This run uses the IHP SG13G2 PDK with a modified .lib file. The gates' delay, capacitance and power values were changed, so the results differ from those of the original IHP SG13G2. The other PDK files (.lef, .gds, wire RC) are unchanged.

--- config.mk ---
export PLATFORM = ihp-sg13g2
export DESIGN_NAME = uart_rx_oversample
export DESIGN_NICKNAME = d
export VERILOG_FILES = /design/src/rtl/uart_rx_oversample.sv
export SDC_FILE = /design/constraint.sdc
export NUM_CORES = 1
export LEC_CHECK = 0
export BUFFER_PORTS_ARGS = -buffer_cell sg13g2_buf_2
export CAP_MARGIN = 20
export CORE_MARGIN = 20
export CORE_UTILIZATION = 35
export DETAILED_ROUTE_END_ITERATION = 10
export LIB_FILES = /design/modified/sg13g2_stdcell_typ_1p20V_25C.lib
export SYNTH_ARGS = -nofsm -noshare
export SYNTH_HDL_FRONTEND = slang
export SYNTH_SLANG_ARGS = --single-unit
export TNS_END_PERCENT = 50
--- constraint.sdc ---
create_clock -name i_clk -period 1.3 [get_ports i_clk]
set_input_delay 0.065 -clock i_clk [delete_from_list [all_inputs] [get_ports i_clk]]
set_output_delay 0.065 -clock i_clk [all_outputs]
set_load 0.02 [all_outputs]
--- src/rtl/uart_rx_oversample.sv ---
// -----------------------------------------------------------------------------
// uart_rx_oversample
//
// UART receiver driven by a 16x-oversampled baud tick. Recovers frames made of
// one start bit, NB_DATA data bits (LSB first) and a stop period of SB_TICK
// oversample ticks from the asynchronous line i_rx. Each completed frame is
// presented as a registered data word with a one-cycle done strobe and a frame
// error flag (stop bit sampled low).
//
// Ports:
//   i_clk           system clock, all logic on the rising edge
//   i_reset         synchronous, active-low reset
//   i_s_tick        16x baud tick, one i_clk cycle wide
//   i_rx            asynchronous serial line, idle high
//   o_dout          last received data word (holds until the next frame)
//   o_rx_done_tick  one-cycle pulse, o_dout/o_frame_err updated
//   o_frame_err     stop bit sampled low on the last frame
// -----------------------------------------------------------------------------
module uart_rx_oversample #(
  parameter int NB_DATA  = 8,
  parameter int SB_TICK  = 16,
  parameter int NB_STATE = 2
) (
  input  logic               i_clk,
  input  logic               i_reset,
  input  logic               i_s_tick,
  input  logic               i_rx,
  output logic [NB_DATA-1:0] o_dout,
  output logic               o_rx_done_tick,
  output logic               o_frame_err
);

  localparam int NB_CNT = (NB_DATA > 1) ? $clog2(NB_DATA) : 1;

  typedef enum logic [NB_STATE-1:0] {
    IDLE  = 2'd0,
    START = 2'd1,
    DATA  = 2'd2,
    STOP  = 2'd3
  } state_t;

  // Synchronizer flops; they reset high so a reset never looks like a start bit.
  logic rx_sync_p0;
  logic rx_sync_p1;
  logic rx_s;

  state_t              state_q, state_d;
  logic [4:0]          s_q, s_d;
  logic [NB_CNT-1:0]   n_q, n_d;
  logic [NB_DATA-1:0]  b_q, b_d;
  logic                done_d;

  logic [NB_DATA-1:0]  dout_q;
  logic                ferr_q;
  logic                done_q;

  // ---- stage p0/p1: two-flop synchronizer for the asynchronous line ----
  always_ff @(posedge i_clk) begin
    if (!i_reset) begin
      rx_sync_p0 <= 1'b1;
      rx_sync_p1 <= 1'b1;
    end else begin
      rx_sync_p0 <= i_rx;
      rx_sync_p1 <= rx_sync_p0;
    end
  end

  assign rx_s = rx_sync_p1;

  // ---- receiver state register ----
  always_ff @(posedge i_clk) begin
    if (!i_reset) begin
      state_q <= IDLE;
      s_q     <= 5'd0;
      n_q     <= '0;
      b_q     <= '0;
    end else begin
      state_q <= state_d;
      s_q     <= s_d;
      n_q     <= n_d;
      b_q     <= b_d;
    end
  end

  // Next-state logic. Everything except the IDLE start detection waits for
  // a tick; the tick seen in the same cycle as IDLE->START is not counted
  // because IDLE ignores it.
  always_comb begin
    state_d = state_q;
    s_d     = s_q;
    n_d     = n_q;
    b_d     = b_q;
    done_d  = 1'b0;

    unique case (state_q)
      IDLE: begin
        if (!rx_s) begin
          state_d = START;
          s_d     = 5'd0;
        end
      end

      START: begin
        if (i_s_tick) begin
          // Eight ticks in is the middle of the start bit; a high line here
          // means the falling edge was a glitch.
          if (s_q == 5'd7) begin
            if (!rx_s) begin
              state_d = DATA;
              s_d     = 5'd0;
              n_d     = '0;
            end else begin
              state_d = IDLE;
            end
          end else begin
            s_d = s_q + 5'd1;
          end
        end
      end

      DATA: begin
        if (i_s_tick) begin
          // Sixteen ticks after mid-start lands in the middle of each data bit.
          if (s_q == 5'd15) begin
            s_d = 5'd0;
            b_d = {rx_s, b_q[NB_DATA-1:1]};
            if (n_q == NB_CNT'(NB_DATA - 1)) begin
              state_d = STOP;
            end else begin
              n_d = n_q + 1'b1;
            end
          end else begin
            s_d = s_q + 5'd1;
          end
        end
      end

      STOP: begin
        if (i_s_tick) begin
          if (s_q == 5'(SB_TICK - 1)) begin
            state_d = IDLE;
            done_d  = 1'b1;
          end else begin
            s_d = s_q + 5'd1;
          end
        end
      end

      default: begin
        state_d = IDLE;
      end
    endcase
  end

  // ---- output register: loaded on the same edge that returns to IDLE ----
  always_ff @(posedge i_clk) begin
    if (!i_reset) begin
      dout_q <= '0;
      ferr_q <= 1'b0;
      done_q <= 1'b0;
    end else begin
      done_q <= done_d;
      if (done_d) begin
        dout_q <= b_q;
        ferr_q <= ~rx_s;
      end
    end
  end

  assign o_dout         = dout_q;
  assign o_frame_err    = ferr_q;
  assign o_rx_done_tick = done_q;

endmodule
--- ihp-sg13g2_excerpts/config.mk ---
# Some lines of ihp-sg13g2/config.mk
# A value set with ?= is a default, which the design's own settings replace.
export DONT_USE_CELLS += \
sg13g2_lgcp_1 \
sg13g2_sighold \
sg13g2_slgcp_1 \
sg13g2_dfrbp_2
export MIN_ROUTING_LAYER    ?= Metal2
export MAX_ROUTING_LAYER    ?= Metal5
--- ihp-sg13g2_excerpts/tech.lef ---
# Some lines of ihp-sg13g2/lef/sg13g2_tech.lef
LAYER Metal1
  TYPE ROUTING ;
  DIRECTION HORIZONTAL ;
  PITCH 0.42 ;
  WIDTH 0.16 ;
END Metal1
LAYER Metal2
  TYPE ROUTING ;
  DIRECTION VERTICAL ;
  PITCH 0.48 ;
  WIDTH 0.20 ;
END Metal2
LAYER Metal3
  TYPE ROUTING ;
  DIRECTION HORIZONTAL ;
  PITCH 0.42 ;
  WIDTH 0.20 ;
END Metal3
LAYER Metal4
  TYPE ROUTING ;
  DIRECTION VERTICAL ;
  PITCH 0.48 ;
  WIDTH 0.20 ;
END Metal4
LAYER Metal5
  TYPE ROUTING ;
  DIRECTION HORIZONTAL ;
  PITCH 0.42 ;
  WIDTH 0.20 ;
END Metal5
# Some lines of ihp-sg13g2/lef/sg13g2_stdcell.lef
SITE CoreSite
  CLASS CORE ;
  SIZE 0.48 BY 3.78 ;
END CoreSite
--- ihp-sg13g2_excerpts/setRC.tcl ---
# Some lines of ihp-sg13g2/setRC.tcl
# Resistance in kohm and capacitance in pF, per um of wire. Final timing uses extracted values instead.
set_layer_rc -layer Metal2 -resistance 2.53519E-03 -capacitance 1.69121E-04
set_layer_rc -layer Metal3 -resistance 1.54329E-03 -capacitance 1.82832E-04
set_layer_rc -layer Metal4 -resistance 6.31424E-04 -capacitance 1.66454E-04
set_layer_rc -layer Metal5 -resistance 6.84051E-04 -capacitance 8.57431E-05
set_wire_rc -signal -resistance 2.07259E-03 -capacitance 1.73072E-04
set_wire_rc -clock -resistance 2.48603E-03 -capacitance 1.44812E-04
--- ihp-sg13g2_excerpts/modified/cells.lib ---
/* Modified .lib (not the original IHP SG13G2 values) */
/* Excerpt of the modified library that the flow read. Cells: for some kinds of gate, the type with
   the most total area after synthesis of run 1. Some cells of the worst setup path after synthesis
   of run 1 are included. Some of that path's arcs have their delay table, with only the index
   points near the path's slews and loads. Of an arc's conditions, only those that set its delay on
   the path are kept. Further tables are examples, with their first few index points only.
   Everything else is left out. */
/* /design/modified/sg13g2_stdcell_typ_1p20V_25C.lib (modified) */
library (sg13g2_stdcell_typ_1p20V_25C) {
  delay_model : table_lookup;
  capacitive_load_unit (1,pf);
  leakage_power_unit : "1pW";
  time_unit : "1ns";
  voltage_unit : "1V";
  nom_voltage : 1.2;
  power_lut_template (POWER_7x7ds1) {
    variable_1 : input_transition_time;
    variable_2 : total_output_net_capacitance;
  }
  lu_table_template (TIMING_DELAY_7x7ds1) {
    variable_1 : input_net_transition;
    variable_2 : total_output_net_capacitance;
  }
  power_lut_template (passive_POWER_7x1ds1) {
    variable_1 : input_transition_time;
  }
  cell (sg13g2_a21oi_1) {
    area : 9.072;
    cell_leakage_power : 258.718;
    pin (Y) {
      direction : "output";
      function : "!((A1*A2)+B1)";
      max_capacitance : 0.3;
      timing () {
        related_pin : "B1";
        timing_sense : negative_unate;
        timing_type : combinational;
        when : "(A1 * !A2)";
        cell_rise (TIMING_DELAY_7x7ds1) {
          index_1 ("0.0186, 0.0966, 0.174");
          index_2 ("0.001, 0.0234, 0.039");
          values ( \
            "0.0415967, 0.167209, 0.252352", \
            "0.0671857, 0.200332, 0.285708", \
            "0.082779, 0.23192, 0.318186" \
          );
        }
      }
      internal_power () {
        related_pin : "B1";
        rise_power (POWER_7x7ds1) {
          index_1 ("0.0186, 0.0966");
          index_2 ("0.001, 0.0234");
          values ( \
            "0.00310874, 0.003729", \
            "0.00302634, 0.00338401" \
          );
        }
      }
    }
    pin (A1) {
      direction : "input";
      capacitance : 0.00319476;
    }
    pin (A2) {
      direction : "input";
      capacitance : 0.00323246;
    }
    pin (B1) {
      direction : "input";
      capacitance : 0.00305099;
    }
  }
  cell (sg13g2_and2_1) {
    area : 9.072;
    cell_leakage_power : 189.902;
    pin (X) {
      direction : "output";
      function : "(A*B)";
      max_capacitance : 0.3;
      timing () {
        related_pin : "A";
        timing_sense : positive_unate;
        timing_type : combinational;
        cell_rise (TIMING_DELAY_7x7ds1) {
          index_1 ("0.0186, 0.0966, 0.174");
          index_2 ("0.001, 0.0234");
          values ( \
            "0.0682864, 0.139134", \
            "0.101442, 0.173292", \
            "0.123199, 0.195901" \
          );
        }
      }
    }
    pin (A) {
      direction : "input";
      capacitance : 0.00213575;
    }
    pin (B) {
      direction : "input";
      capacitance : 0.00213034;
    }
  }
  cell (sg13g2_buf_1) {
    area : 7.2576;
    cell_leakage_power : 178.714;
    pin (X) {
      direction : "output";
      function : "A";
      max_capacitance : 0.3;
    }
    pin (A) {
      direction : "input";
      capacitance : 0.00217285;
    }
  }
  cell (sg13g2_buf_8) {
    area : 23.5872;
    pin (X) {
      direction : "output";
      function : "A";
      max_capacitance : 2.4;
      timing () {
        related_pin : "A";
        timing_sense : positive_unate;
        timing_type : combinational;
        cell_rise (TIMING_DELAY_7x7ds1) {
          index_1 ("0.0966, 0.174, 0.3294");
          index_2 ("0.001, 0.1872");
          values ( \
            "0.0749428, 0.134156", \
            "0.0946208, 0.155405", \
            "0.123075, 0.18743" \
          );
        }
      }
    }
    pin (A) {
      direction : "input";
      capacitance : 0.00822315;
    }
  }
  cell (sg13g2_dfrbpq_1) {
    area : 48.9888;
    cell_leakage_power : 1153.77;
    pin (Q) {
      direction : "output";
      function : "IQ";
      max_capacitance : 0.3;
      timing () {
        related_pin : "CLK";
        timing_sense : non_unate;
        timing_type : rising_edge;
        cell_rise (TIMING_DELAY_7x7ds1) {
          index_1 ("0.0186, 0.0966, 0.174");
          index_2 ("0.001, 0.0234, 0.039");
          values ( \
            "0.162564, 0.230418, 0.275467", \
            "0.201638, 0.27009, 0.315259", \
            "0.228334, 0.29666, 0.341818" \
          );
        }
      }
    }
    pin (CLK) {
      direction : "input";
      capacitance : 0.00246502;
      internal_power () {
        rise_power (passive_POWER_7x1ds1) {
          index_1 ("0.0186, 0.0966, 0.174");
          values ( \
            "0.0123724, 0.0119398, 0.0119693" \
          );
        }
      }
    }
    pin (D) {
      direction : "input";
      capacitance : 0.00126346;
    }
    pin (RESET_B) {
      direction : "input";
      capacitance : 0.00452713;
    }
    ff (IQ,IQN) {
      clear : "RESET_B'";
      clocked_on : "CLK";
      next_state : "D";
    }
  }
  cell (sg13g2_inv_1) {
    area : 5.4432;
    cell_leakage_power : 78.124;
    pin (Y) {
      direction : "output";
      function : "!(A)";
      max_capacitance : 0.3;
      timing () {
        related_pin : "A";
        timing_sense : negative_unate;
        timing_type : combinational;
        cell_rise (TIMING_DELAY_7x7ds1) {
          index_1 ("0.0186, 0.0966, 0.174");
          index_2 ("0.001, 0.0234");
          values ( \
            "0.0158348, 0.0653706", \
            "0.0306717, 0.0980818", \
            "0.0380837, 0.123993" \
          );
        }
      }
    }
    pin (A) {
      direction : "input";
      capacitance : 0.00235131;
    }
  }
  cell (sg13g2_mux2_1) {
    area : 18.144;
    cell_leakage_power : 362.118;
    pin (X) {
      direction : "output";
      function : "(!S*A0)+(S*A1)";
      max_capacitance : 0.3;
      timing () {
        related_pin : "A0";
        timing_sense : positive_unate;
        timing_type : combinational;
        cell_rise (TIMING_DELAY_7x7ds1) {
          index_1 ("0.0186, 0.0966, 0.174");
          index_2 ("0.001, 0.0234, 0.039");
          values ( \
            "0.0730967, 0.138437, 0.179507", \
            "0.105955, 0.171603, 0.212762", \
            "0.128315, 0.194789, 0.236081" \
          );
        }
      }
    }
    pin (A0) {
      direction : "input";
      capacitance : 0.00219663;
    }
    pin (A1) {
      direction : "input";
      capacitance : 0.00227884;
    }
    pin (S) {
      direction : "input";
      capacitance : 0.00398974;
    }
  }
  cell (sg13g2_nand2b_1) {
    area : 9.072;
    cell_leakage_power : 156.914;
    pin (Y) {
      direction : "output";
      function : "!(!A_N*B)";
      max_capacitance : 0.3;
      internal_power () {
        related_pin : "B";
        rise_power (POWER_7x7ds1) {
          index_1 ("0.0186, 0.0966, 0.174");
          index_2 ("0.001, 0.0234, 0.039");
          values ( \
            "0.0027908, 0.00299996, 0.00296417", \
            "0.00259318, 0.00281978, 0.00285278", \
            "0.00277129, 0.00273736, 0.00278735" \
          );
        }
      }
    }
    pin (A_N) {
      direction : "input";
      capacitance : 0.0024664;
    }
    pin (B) {
      direction : "input";
      capacitance : 0.00332791;
    }
  }
  cell (sg13g2_nand4_1) {
    area : 10.8864;
    pin (Y) {
      direction : "output";
      function : "!(A*B*C*D)";
      max_capacitance : 0.3;
      timing () {
        related_pin : "C";
        timing_sense : negative_unate;
        timing_type : combinational;
        cell_fall (TIMING_DELAY_7x7ds1) {
          index_1 ("0.0966, 0.174");
          index_2 ("0.001, 0.0234");
          values ( \
            "0.0975012, 0.267005", \
            "0.11417, 0.291248" \
          );
        }
      }
    }
    pin (A) {
      direction : "input";
      capacitance : 0.00315813;
    }
    pin (B) {
      direction : "input";
      capacitance : 0.00331137;
    }
    pin (C) {
      direction : "input";
      capacitance : 0.00333198;
    }
    pin (D) {
      direction : "input";
      capacitance : 0.00329927;
    }
  }
  cell (sg13g2_nor2_1) {
    area : 7.2576;
    cell_leakage_power : 129.361;
    pin (Y) {
      direction : "output";
      function : "!(A+B)";
      max_capacitance : 0.3;
    }
    pin (A) {
      direction : "input";
      capacitance : 0.00270621;
    }
    pin (B) {
      direction : "input";
      capacitance : 0.00259796;
    }
  }
  cell (sg13g2_nor2b_2) {
    area : 12.7008;
    pin (Y) {
      direction : "output";
      function : "!(A+!B_N)";
      max_capacitance : 0.6;
      timing () {
        related_pin : "A";
        timing_sense : negative_unate;
        timing_type : combinational;
        cell_rise (TIMING_DELAY_7x7ds1) {
          index_1 ("0.0186, 0.0966");
          index_2 ("0.001, 0.0468");
          values ( \
            "0.0304147, 0.165249", \
            "0.0507922, 0.200221" \
          );
        }
      }
    }
    pin (A) {
      direction : "input";
      capacitance : 0.00504777;
    }
    pin (B_N) {
      direction : "input";
      capacitance : 0.00238562;
    }
  }
  cell (sg13g2_o21ai_1) {
    area : 9.072;
    cell_leakage_power : 193.759;
    pin (Y) {
      direction : "output";
      function : "!((A1+A2)*B1)";
      max_capacitance : 0.3;
      timing () {
        related_pin : "A2";
        timing_sense : negative_unate;
        timing_type : combinational;
        cell_fall (TIMING_DELAY_7x7ds1) {
          index_1 ("0.0186, 0.0966");
          index_2 ("0.001, 0.0234, 0.039");
          values ( \
            "0.0464004, 0.157734, 0.233475", \
            "0.0738274, 0.199114, 0.275833" \
          );
        }
      }
    }
    pin (A1) {
      direction : "input";
      capacitance : 0.00262981;
    }
    pin (A2) {
      direction : "input";
      capacitance : 0.00260567;
    }
    pin (B1) {
      direction : "input";
      capacitance : 0.00250351;
    }
  }
  cell (sg13g2_or2_1) {
    area : 9.072;
    cell_leakage_power : 132.129;
    pin (X) {
      direction : "output";
      function : "(A+B)";
      max_capacitance : 0.3;
      timing () {
        related_pin : "B";
        timing_sense : positive_unate;
        timing_type : combinational;
        cell_fall (TIMING_DELAY_7x7ds1) {
          index_1 ("0.174, 0.3294");
          index_2 ("0.001, 0.0234");
          values ( \
            "0.132206, 0.195336", \
            "0.163289, 0.229257" \
          );
        }
      }
    }
    pin (A) {
      direction : "input";
      capacitance : 0.00259219;
    }
    pin (B) {
      direction : "input";
      capacitance : 0.00241198;
    }
  }
  cell (sg13g2_tiehi) {
    area : 7.2576;
    cell_leakage_power : 84.1958;
    pin (L_HI) {
      direction : "output";
      function : "1";
    }
  }
}
# results with the modified .lib
# Yosys cells after proc, flatten, opt, wreduce, memory -nomap -nowiden
# Index checks and enable logic that the tools add are counted.
[op_classes]
add_sub_neg = 2
n_eq_ne = 17
muxes = 28
bitwise_logic = 1
reduce_logical = 6
[op_table]
columns = ["cell", "count"]
rows = [
  ["5-bit 2-to-1 mux", 7],
  ["2-bit != test, second input constant", 11],
  ["5-bit one-hot mux with 4 select lines", 1],
  ["2-bit 2-to-1 mux", 9],
  ["3-bit 2-to-1 mux", 6],
  ["2-bit one-hot mux with 4 select lines", 1],
  ["8-bit AND reduction", 1],
  ["7-bit AND reduction", 1],
  ["3-bit one-hot mux with 2 select lines", 1],
  ["5-bit by 1-bit adder with 5-bit output, second input constant", 1],
  ["5-bit by 3-bit == test with 1-bit output, second input constant", 1],
  ["5-bit by 4-bit == test with 1-bit output, second input constant", 1],
  ["2-bit == test, second input constant", 2],
  ["4-bit AND reduction", 1],
  ["3-bit by 1-bit adder with 3-bit output, second input constant", 1],
  ["3-bit == test, second input constant", 1],
  ["1-bit 2-to-1 mux", 3],
  ["3-bit AND reduction", 1],
  ["2-bit by 1-bit == test with 1-bit output, second input constant", 1],
  ["2-bit logical NOT", 1],
  ["2-bit nonzero test", 1],
  ["1-bit NOT", 1],
]
[totals]
register_bits = 30
input_bits = 4
word_cells = 63

# Logic depth before layout (Yosys ltp)
# Gate-level depths: netlist of run 1.
[depth]
depth_word = 5
depth_mapped = 7
depth_no_buf = 5

# Worst setup path after synthesis of run 1
# OpenSTA, ideal clock, no wires.
[synth_timing]
path_kind = "reg-to-reg"
from = "register s_q[0]"
to = "register n_q[0]"
setup_time_ns = 0.127
arrival_time_ns = 0.898
t_required_ns = 1.173
path_slack_ns = 0.274
path_stages_with_launch = 7
period_less_slack_ns = 1.026
path_cell_list = "dfrbpq_1 -> nand4_1 -> or2_1 -> nor2b_2 -> buf_8 -> o21ai_1 -> a21oi_1"
[synth_between]
elab_chain_len = 3
word_cells_on_any_way = 5
[synth_rtl]
columns = ["element", "line", "rtl"]
rows = [
  ["start, declared", "48", "logic [4:0] s_q, s_d;"],
  ["start signal, assigned", "74", "s_q <= 5'd0;"],
  ["start signal, assigned", "79", "s_q <= s_d;"],
  ["5-bit by 4-bit == test with 1-bit output / 5-bit by 3-bit == test with 1-bit output (equally long branches)", "124, 107", ""],
  ["2-bit != test (no line)", "--", ""],
  ["7-bit AND reduction (no line) *", "--", ""],
  ["end signal, assigned", "80", "n_q <= n_d;"],
  ["end, declared", "49", "logic [NB_CNT-1:0] n_q, n_d;"],
]
# Mark *: on every way between the ends. The rest lies on a longest branch, timed or not.
# A chain may end at the register's enable or synchronous reset.

# Worst setup path in the final report of run 1
[layout_timing]
from = "register s_q[0]"
to = "register dout_q[1] (netlist: o_dout[1])"
[layout_between]
elab_chain_len = 4
[layout_rtl]
columns = ["element", "line", "rtl"]
rows = [
  ["5-bit by 4-bit == test with 1-bit output", "140", "if (s_q == 5'(SB_TICK - 1)) begin"],
  ["1-bit 2-to-1 mux", "140", ""],
  ["1-bit 2-to-1 mux", "139", "if (i_s_tick) begin"],
  ["1-bit 2-to-1 mux", "95", "unique case (state_q)"],
  ["end signal, assigned", "164", "dout_q <= b_q;"],
  ["end, declared", "53", "logic [NB_DATA-1:0] dout_q;"],
]
# Every way passes these cells.

# Use of the excerpt's cells after synthesis of run 1
[synth_cell_usage]
columns = ["lib_cell", "count", "total_area_um2"]
rows = [
  ["dfrbpq_1", 30, 1469.7],
  ["a21oi_1", 28, 254.0],
  ["nand2b_1", 20, 181.4],
  ["o21ai_1", 12, 108.9],
  ["nor2_1", 11, 79.8],
  ["and2_1", 6, 54.4],
  ["buf_1", 7, 50.8],
  ["inv_1", 9, 49.0],
  ["mux2_1", 2, 36.3],
  ["or2_1", 4, 36.3],
  ["buf_8", 1, 23.6],
  ["nand4_1", 2, 21.8],
  ["nor2b_2", 1, 12.7],
  ["tiehi", 1, 7.3],
  ["other types (12)", 47, 435.3],
  ["total", 181, 2821.3],
]

# Worst setup path after synthesis of run 1, arc by arc
# OpenSTA, ideal clock, no wires.
[synth_launch]
path_kind = "reg-to-reg"
launch_clk_at_ns = 0.0000
[synth_path_arcs]
columns = ["lib_cell", "arc", "edges", "input_transition_ns", "fanout", "output_load_pF", "arc_delay_ns"]
rows = [
  ["dfrbpq_1", "CLK -> Q", "rise -> rise", 0.0000, 7, 0.0230, 0.2198],
  ["nand4_1", "C -> Y", "rise -> fall", 0.1058, 6, 0.0149, 0.2050],
  ["or2_1", "B -> X", "fall -> fall", 0.1857, 2, 0.0082, 0.1550],
  ["nor2b_2", "A -> Y", "fall -> rise", 0.0445, 8, 0.0259, 0.1130],
  ["buf_8", "A -> X", "rise -> rise", 0.1240, 10, 0.0325, 0.0920],
  ["o21ai_1", "A2 -> Y", "rise -> fall", 0.0274, 1, 0.0030, 0.0594],
  ["a21oi_1", "B1 -> Y", "fall -> rise", 0.0523, 1, 0.0012, 0.0541],
]
[synth_path_end]
arrival_time_ns = 0.8984
t_required_ns = 1.1726
path_slack_ns = 0.2742

# results with the modified .lib
==> results of run 1 <==
## cell type report
| type | instances | area (µm²) |
|---|---|---|
| inverters | 9 | 49.0 |
| multi-input cells | 132 | 1210 |
| fillers | 499 | 4420 |
| flip-flops and latches | 30 | 1470 |
| clock buffers | 11 | 149 |
| tie cells | 30 | 218 |
| repair buffers | 30 | 243 |
## final timing paths
kind,startpoint,endpoint,slack [ps],cells after the start
worst min register to register,rx_sync_p0$_SDFF_PN1_,rx_s$_SDFF_PN1_,290,1
worst max register to register,s_q[0]$_SDFFE_PN0P_,o_dout[1]$_SDFFE_PN0P_,170,6
worst min-delay path,i_rx,rx_sync_p0$_SDFF_PN1_,40,2
worst max-delay path,s_q[0]$_SDFFE_PN0P_,o_dout[1]$_SDFFE_PN0P_,170,6
## kinds of logic after synthesis
kind of cell / count (synthesis) / share of synthesized area
multiplexers: 2 / 0.0129
AND/OR/NAND/NOR: 83 / 0.257
flip-flops: 30 / 0.521
other: 1 / 0.00257
buffers and inverters: 18 / 0.0469
AO/OA/AOI/OAI: 47 / 0.160
## metrics by stage
stage | hold WS, ps | util
6_report | 35.9 | 0.430
5_1_grt | 16.9 | 0.430
4_1_cts | 29.9 | 0.430
3_5_place_dp | 219 | 0.411
3_3_place_gp | 209 | 0.411
2_1_floorplan | 158 | -
## where the power goes
group | switching, mW | internal (mW) | total (mW)
clock | 0.206 | 0.406 | 0.612
combinational | 0.0361 | 0.0216 | 0.0577
sequential | 0.00612 | 1.40 | 1.41
total | 0.248 | 1.83 | 2.08
## layout by cell type, fill, tap and decap left out, types with 4 or more instances in the layout
| master | netlist | routed |
|---|---|---|
| nor3_1 | 4 | 4 |
| buf_1 | 7 | 16 |
| nand2b_1 | 20 | 20 |
| buf_2 | 1 | 16 |
| or2_1 | 4 | 4 |
| and2_1 | 6 | 6 |
| o21ai_1 | 12 | 12 |
| tiehi | 1 | 30 |
| buf_4 | 0 | 9 |
| a21oi_1 | 28 | 28 |
| nor2_1 | 11 | 11 |
| dfrbpq_1 | 30 | 30 |
| nand2_1 | 20 | 20 |
| nand3_1 | 9 | 9 |
| inv_1 | 9 | 9 |
## worst max-delay path: stages, from the launching register on
cell	delay, ps
dfrbpq_1	250
nand4_1	150
nor4_1	160
buf_1	140
buf_1	140
nand2b_1	100
a21oi_1	50
## registers in the layout, indices dropped and copies added, names as in the netlist
| register | flops |
|---|---|
| b_q | 8 |
| o_dout | 8 |
| s_q | 5 |
| n_q | 3 |
| state_q | 2 |
| o_frame_err | 1 |
| o_rx_done_tick | 1 |
| rx_s | 1 |
| rx_sync_p0 | 1 |
## routing by layer
layer,wire length [µm],global-route usage
Metal5,0,0
Metal3,1930,0.0628
Metal2,2400,0.0950
Metal4,27,0
==> flow_metrics.tcl, run 1 <==
set metrics [dict create \
    outcome "complete, no violations" \
    number_of_design_rule_violations_left_after_detail_routing 0 \
    drive_gt1_frac 0.112 \
    power.density_cell_area_nw_per_um2 623 \
    buffer_count_from_post_cts_setup_fixing 0 \
    drt_first_pass_iters 4 \
    synthCells 181 \
    holdBufCountCts 0 \
    synth_most_common_cell "dfrbpq_1" \
    tritoncts_clock_tree "built" \
    yosys_warnings 1 \
    initial_antenna_violation_count 0 \
    tns_ps 0 \
    cts_made_buffers 9 \
    grt_first_pass_wirelength_um 7190 \
    clock_skew_ps 4.09 \
    p_leak_nw 425 \
    fp.dieW_um 130 \
    design.core.area_um2 7760 \
    synth_area_leader_cell "dfrbpq_1" \
    ir_worst_vdd_mv 9.98 \
    post_cts.resized_instances 0 \
    synth_area_um2 2820 \
    tritoncts_num_sinks 30 \
    dieHeight_um 130 \
    dpl.cell_count 231 \
    slew-limit-headroom 0.935 \
    startpoint_type "register" \
    cp.arrival_ps 1170 \
    cts_max_level 3 \
    maxcap_viol_count 0 \
    dominantRegCellSynth "dfrbpq_1" \
    rsz0062_at_grt "false" \
    finalInstanceArea_um2 3340 \
    clk_pin_slew_ps 30 \
    timing.final.ws_setup_ps 174 \
    final_worst_path_cycle_share 0.866 \
    route.detailed.vias_per_inst 5.31 \
    cts_max_path_buffers 2 \
    total_via_count_in_the_routed_design 1286 \
    final-max-slew-violation-count 0 \
    design_power_total_mw 2.08 \
    synth_top_cells_by_count "30 x dfrbpq_1, 28 x a21oi_1, 20 x nand2_1, 20 x nand2b_1, 12 x o21ai_1" \
    overflow 0 \
    timing.setup.critical_path_class "reg -> reg" \
    starting_drt_drc_count 73 \
    dp_hpwl_um 3310 \
    stdcell_count 242 \
    syn_area_per_cell_um2 15.6 \
    clk-insertion-delay-late_ps 170 \
    first_global_vias 1316 \
    worst-path-max-fanout 8 \
    fp-row-count 23 \
    yosys.cell_types.count 26 \
    grtUsageTotal 0.0384 \
    postSynthRegisterBits 30 \
    detailedPlace.worstSlack_ps 182 \
    fmaxAchievable_mhz 888 \
    antenna-diode-count 0 \
    number_of_buffers_inserted_by_port_buffering 13 \
    nets 246 \
    yosys-top-cells-area "dfrbpq_1 52%, a21oi_1 9.0%, nand2b_1 6.4%, nand2_1 5.1%, o21ai_1 3.9%" \
    final.min_clock_period_ps 1130 \
    die-area_um2 16800 \
    min_path_type "in -> reg" \
    placedInstanceArea_um2 3190 \
    share_of_yosys_cell_area_claimed_by_the_top_area_cell_type 0.521 \
    setup_viol 0 \
    grt_max_degree 9 \
    seq_area_frac_synth 0.521 \
    wire_per_inst_um 18.0 \
    report.final.hold_viol_count 0 \
    worst-slew-pin-transition_ps 162 \
    floorplan.initialDensity 0.363 \
    cp-end-kind "register" \
    num_io_pins 14 \
    gpl_wtd_cong 0.475 \
    clk_root_buffer_cell "buf_4" \
    drv_fanout 0 \
    route.antenna.remaining_nets 0 \
    flow.area_growth_from_synthesis_pct 18.4 \
    required_ps 1350 \
    routed_wirelength_um 4360 \
    n_tap_cell 0 \
]
Note: power is estimated with default switching activity, not from simulation.
==> run 2, diff against run 1 <==
Settings changed: CORE_MARGIN 20 to default.
# results with the modified .lib
==> run 2 against run 1 <==
Clock skew shrank 2.0 ps. First-iteration DRC count down 9.6%. Clock-buffer cell count stayed put. Clock power about the same. Sequential power about the same. Worst hold slack better by 0.64 ps. Design area increased by 0.22%. Routed wire length rose by 1.3%. Non-clock buffer count is 1 higher. Total power about the same. Critical path depth down 1. Maximum frequency is 4.3% lower. Largest cell class unchanged. Largest power group unchanged.
==> flow_metrics.tcl, run 2 (synthesis gave the netlist of run 1 again) <==
set metrics [dict create \
    floorplan.initialDensity 0.363 \
    min-delay-start "i_rx" \
    cp.arrival_ps 1230 \
    drive_gt1_frac 0.111 \
    worst_hold_path.endpoint "rx_sync_p0$_SDFF_PN1_" \
    dp_hpwl_um 3330 \
    cpLargestDelayFamily "simple AND/OR/NAND/NOR gates" \
    clk-insertion-delay-late_ps 170 \
    slew-limit-headroom 0.907 \
    initial_antenna_violation_count 0 \
    num_io_pins 14 \
    fp.dieW_um 125 \
    timing.setup.critical_path_class "reg -> reg" \
    tritoncts_clock_tree "built" \
    num-fill-cells 500 \
    critPathBufInv 0 \
    design.core.area_um2 7760 \
    multi_input_logic_area_um2 1210 \
    tritoncts_num_sinks 30 \
    holdBufCountCts 0 \
    route.detailed.vias_per_inst 5.40 \
    cts_max_path_buffers 2 \
    tns_ps 0 \
    final_core_util 0.431 \
    die-area_um2 15600 \
    p_leak_nw 425 \
    layout.area.seq_um2 1470 \
    required_ps 1350 \
    final_worst_path_cycle_share 0.906 \
    most_frequent_cells_in_the_layout "30 x dfrbpq_1, 30 x tiehi, 28 x a21oi_1" \
    number_of_buffers_inserted_by_port_buffering 13 \
    clk_root_buffer_cell "buf_4" \
    ff2ff_path_depth 5 \
    cts_made_buffers 9 \
    route.antenna.remaining_nets 0 \
    min_path_type "in -> reg" \
    rr_endpoint "s_q[0]$_SDFFE_PN0P_" \
    buffer_count_from_post_cts_setup_fixing 0 \
    antenna-diode-count 0 \
    worst_path_max_delay_cell "dfrbpq_1" \
    dieHeight_um 125 \
    rsz0062_at_grt "false" \
    clk_pin_slew_ps 30 \
    ir_worst_vdd_mv 3.47 \
    grtUsageTotal 0.0443 \
    setup_viol 0 \
    drt_first_pass_iters 4 \
    timing.hold.worst_path_depth 2 \
    worst-path-max-fanout 7 \
    nets 247 \
    rrSetupSlack_ps 120 \
    routed_wirelength_um 4410 \
    detailedPlace.worstSlack_ps 145 \
    total_via_count_in_the_routed_design 1311 \
    post_cts.resized_instances 0 \
    number_of_design_rule_violations_left_after_detail_routing 0 \
    maxcap_viol_count 0 \
    final-max-slew-violation-count 0 \
    cp-end-kind "register" \
    fp-row-count 23 \
    crit_path_max_incr_delay_ps 260 \
    n_tap_cell 0 \
    critical_path_cell_list "nand3_1 -> nor3_2 -> nand4_1 -> a221oi_1 -> a21o_1" \
    power.density_cell_area_nw_per_um2 621 \
    gpl_wtd_cong 0.460 \
    cts_max_level 3 \
    rr_startpoint "s_q[0]$_SDFFE_PN0P_" \
    wire_per_inst_um 18.1 \
    worst-slew-pin-transition_ps 232 \
    first_global_vias 1350 \
    flow.area_growth_from_synthesis_pct 18.6 \
    final.min_clock_period_ps 1180 \
    report.final.hold_viol_count 0 \
    clock_skew_ps 2.09 \
    startpoint_type "register" \
    drv_fanout 0 \
    grt_max_degree 9 \
    grt_first_pass_wirelength_um 7530 \
    timing.final.ws_setup_ps 123 \
    starting_drt_drc_count 66 \
    outcome "complete, no violations" \
    fmaxAchievable_mhz 850 \
    overflow 0 \
]
[run 2: how the worst max path moves through the flow]
stage | from | to | slack, ps | cells past startpoint
finish | s_q[0]$_SDFFE_PN0P_ | s_q[0]$_SDFFE_PN0P_ | 120 | 5
global placement | s_q[0]$_SDFFE_PN0P_ | s_q[0]$_SDFFE_PN0P_ | 180 | 5
floorplan | s_q[0]$_SDFFE_PN0P_ | n_q[0]$_SDFFE_PN0P_ | 270 | 6
CTS | s_q[0]$_SDFFE_PN0P_ | s_q[0]$_SDFFE_PN0P_ | 130 | 5
global route | s_q[0]$_SDFFE_PN0P_ | s_q[0]$_SDFFE_PN0P_ | 40 | 5
detailed placement | s_q[0]$_SDFFE_PN0P_ | s_q[0]$_SDFFE_PN0P_ | 150 | 5
[run 2: layer usage]
layer | wire, µm | global-route usage
Metal4 | 56 | 0
Metal3 | 1980 | 0.0681
Metal5 | 0 | 0
Metal2 | 2380 | 0.115
[run 2: layout make-up]
| class | instances | share of cell area |
|---|---|---|
| inverters | 9 | 0.0146 |
| multi-input cells | 132 | 0.362 |
| tie cells | 30 | 0.0650 |
| repair buffers | 31 | 0.0748 |
| flip-flops and latches | 30 | 0.439 |
| clock buffers | 11 | 0.0444 |
[run 2: where the power goes]
group | internal, mW | switching [mW]
clock network | 0.406 | 0.205
registers | 1.40 | 0.00628
logic | 0.0216 | 0.0365
[run 2: through the flow]
stage          area, µm²  power, mW  std cells  hold WS (ps)
2_1_floorplan       3030       1.46        210           158
3_3_place_gp        3200       1.48        232           211
3_5_place_dp        3200       1.48        232           213
4_1_cts             3350       2.10        243          30.5
5_1_grt             3350       2.15        243          32.7
6_report            3350       2.08        243          36.5
==> run 3, diff against run 2 <==
Settings changed: GPL_TIMING_DRIVEN from default to 0.
# results with the modified .lib
==> run 3 against run 2 <==
Critical endpoint unchanged. Clock-buffer cell count stayed put. Die area stayed put. Sequential power hardly changed. Design area rose by 1.8%. Routed wire length up 9.8%. Critical path depth unchanged. Highest routed layer unchanged. First-iteration DRC count increased by 9.1%.
==> flow_metrics.tcl, run 3 (synthesis gave the netlist of run 1 again) <==
set metrics [dict create \
    num_io_pins 14 \
    number_of_buffers_inserted_by_port_buffering 12 \
    report.final.hold_viol_count 0 \
    wire_per_inst_um 19.6 \
    tritoncts_clock_tree "built" \
    gpl_wtd_cong 0.452 \
    critPathBufInv 0 \
    worst-slew-pin-transition_ps 229 \
    cts_made_buffers 9 \
    drv_fanout 0 \
    timing.setup.critical_path_class "reg -> reg" \
    drive_gt1_frac 0.126 \
    design.core.area_um2 7760 \
    final-max-slew-violation-count 0 \
    antenna-diode-count 0 \
    clk-insertion-delay-late_ps 170 \
    floorplan.initialDensity 0.363 \
    cp-end-kind "register" \
    drt_first_pass_iters 4 \
    first_global_vias 1381 \
    cp.arrival_ps 1250 \
    initial_antenna_violation_count 0 \
    routed_wirelength_um 4840 \
    ir_worst_vdd_mv 7.93 \
    setup_viol 0 \
    holdBufCountCts 0 \
    dp_hpwl_um 3560 \
    slew-limit-headroom 0.909 \
    tritoncts_num_sinks 30 \
    required_ps 1350 \
    crit_path_max_incr_delay_ps 250 \
    dieHeight_um 125 \
    total_via_count_in_the_routed_design 1346 \
    clock_skew_ps 6.34 \
    worst-path-max-fanout 7 \
    nets 251 \
    flow.area_growth_from_synthesis_pct 20.8 \
    starting_drt_drc_count 72 \
    cpLargestDelayFamily "simple AND/OR/NAND/NOR gates" \
    die-area_um2 15600 \
    final.min_clock_period_ps 1210 \
    detailedPlace.worstSlack_ps -67.9 \
    tns_ps 0 \
    grt_max_degree 9 \
    timing.final.ws_setup_ps 94.6 \
    n_tap_cell 0 \
    fmaxAchievable_mhz 830 \
    cts_max_level 3 \
    cts_max_path_buffers 2 \
    route.detailed.vias_per_inst 5.45 \
    stdcell_count 247 \
    grtUsageTotal 0.0481 \
    clk_root_buffer_cell "buf_4" \
    critical_path_cell_list "nand3_1 -> nor3_2 -> nand4_1 -> a221oi_1 -> a21o_1" \
    detailroute.wirelength.metal4_um 103 \
    min_path_type "in -> reg" \
    final_core_util 0.439 \
    fp-row-count 23 \
    route.antenna.remaining_nets 0 \
    worst_path_max_delay_cell "dfrbpq_1" \
    fp.dieW_um 125 \
    most_frequent_cells_in_the_layout "30 x dfrbpq_1, 30 x tiehi, 28 x a21oi_1" \
    clk_pin_slew_ps 30 \
    grt_first_pass_wirelength_um 8180 \
    maxcap_viol_count 0 \
    routedLengthmetal2_um 2610 \
    whs_ps 43.6 \
    startpoint_type "register" \
    number_of_design_rule_violations_left_after_detail_routing 0 \
    wl_metal3_um 2120 \
    outcome "complete, no violations" \
    final_worst_path_cycle_share 0.927 \
    dpl.cell_count 232 \
    overflow 0 \
    power.density_cell_area_nw_per_um2 613 \
    p_leak_nw 421 \
]
==> run 3: cell types whose count changed in the layout (fill, tap and decap cells not counted), sizes merged <==
cell / delta
buf: +4
==> run 3: final cells by class <==
| cell class | count | area, µm² |
|---|---|---|
| clock buffers | 11 | 149 |
| repair buffers | 26 | 216 |
| plain buffers | 9 | 83.5 |
| tie cells | 30 | 218 |
| fillers | 492 | 4350 |
| multi-input cells | 132 | 1220 |
| inverters | 9 | 49.0 |
| flip-flops and latches | 30 | 1470 |
==> run 3: report_power, final <==
| group | switching [mW] | internal [mW] | total (mW) |
|---|---|---|---|
| Sequential | 0.00469 | 1.40 | 1.41 |
| Combinational | 0.0399 | 0.0229 | 0.0628 |
| Clock | 0.211 | 0.406 | 0.618 |
==> run 3: what timing repair did <==
action | in CTS | in global routing
pin swaps | 1 | 0
setup endpoints to repair | 14 | 14
setup buffers | 2 | 2
gates cloned | 0 | 0
gates resized for setup | 0 | 3
==> run 3: final timing paths <==
check	start	to	slack (ps)	cells past startpoint
worst max-delay path	s_q[0]$_SDFFE_PN0P_	s_q[0]$_SDFFE_PN0P_	90	5
worst min-delay path	i_rx	rx_sync_p0$_SDFF_PN1_	40	2
worst max register to register	s_q[0]$_SDFFE_PN0P_	s_q[0]$_SDFFE_PN0P_	90	5
worst min register to register	rx_sync_p0$_SDFF_PN1_	rx_s$_SDFF_PN1_	270	1
==> run 3: per-layer routing <==
metal,up-vias,share of wire,global-route usage
Metal4,0,0.021,0
Metal2,583,0.54,0.129
Metal5,-,0,0
Metal1,740,-,-
Metal3,23,0.44,0.0711
==> run 3: through the flow <==
step	total power [mW]	instance area, µm²
after floorplan	1.46	3030
after global placement	1.48	3140
after detailed placement	1.48	3210
after CTS	2.10	3380
after global routing	2.15	3410
final	2.09	3410
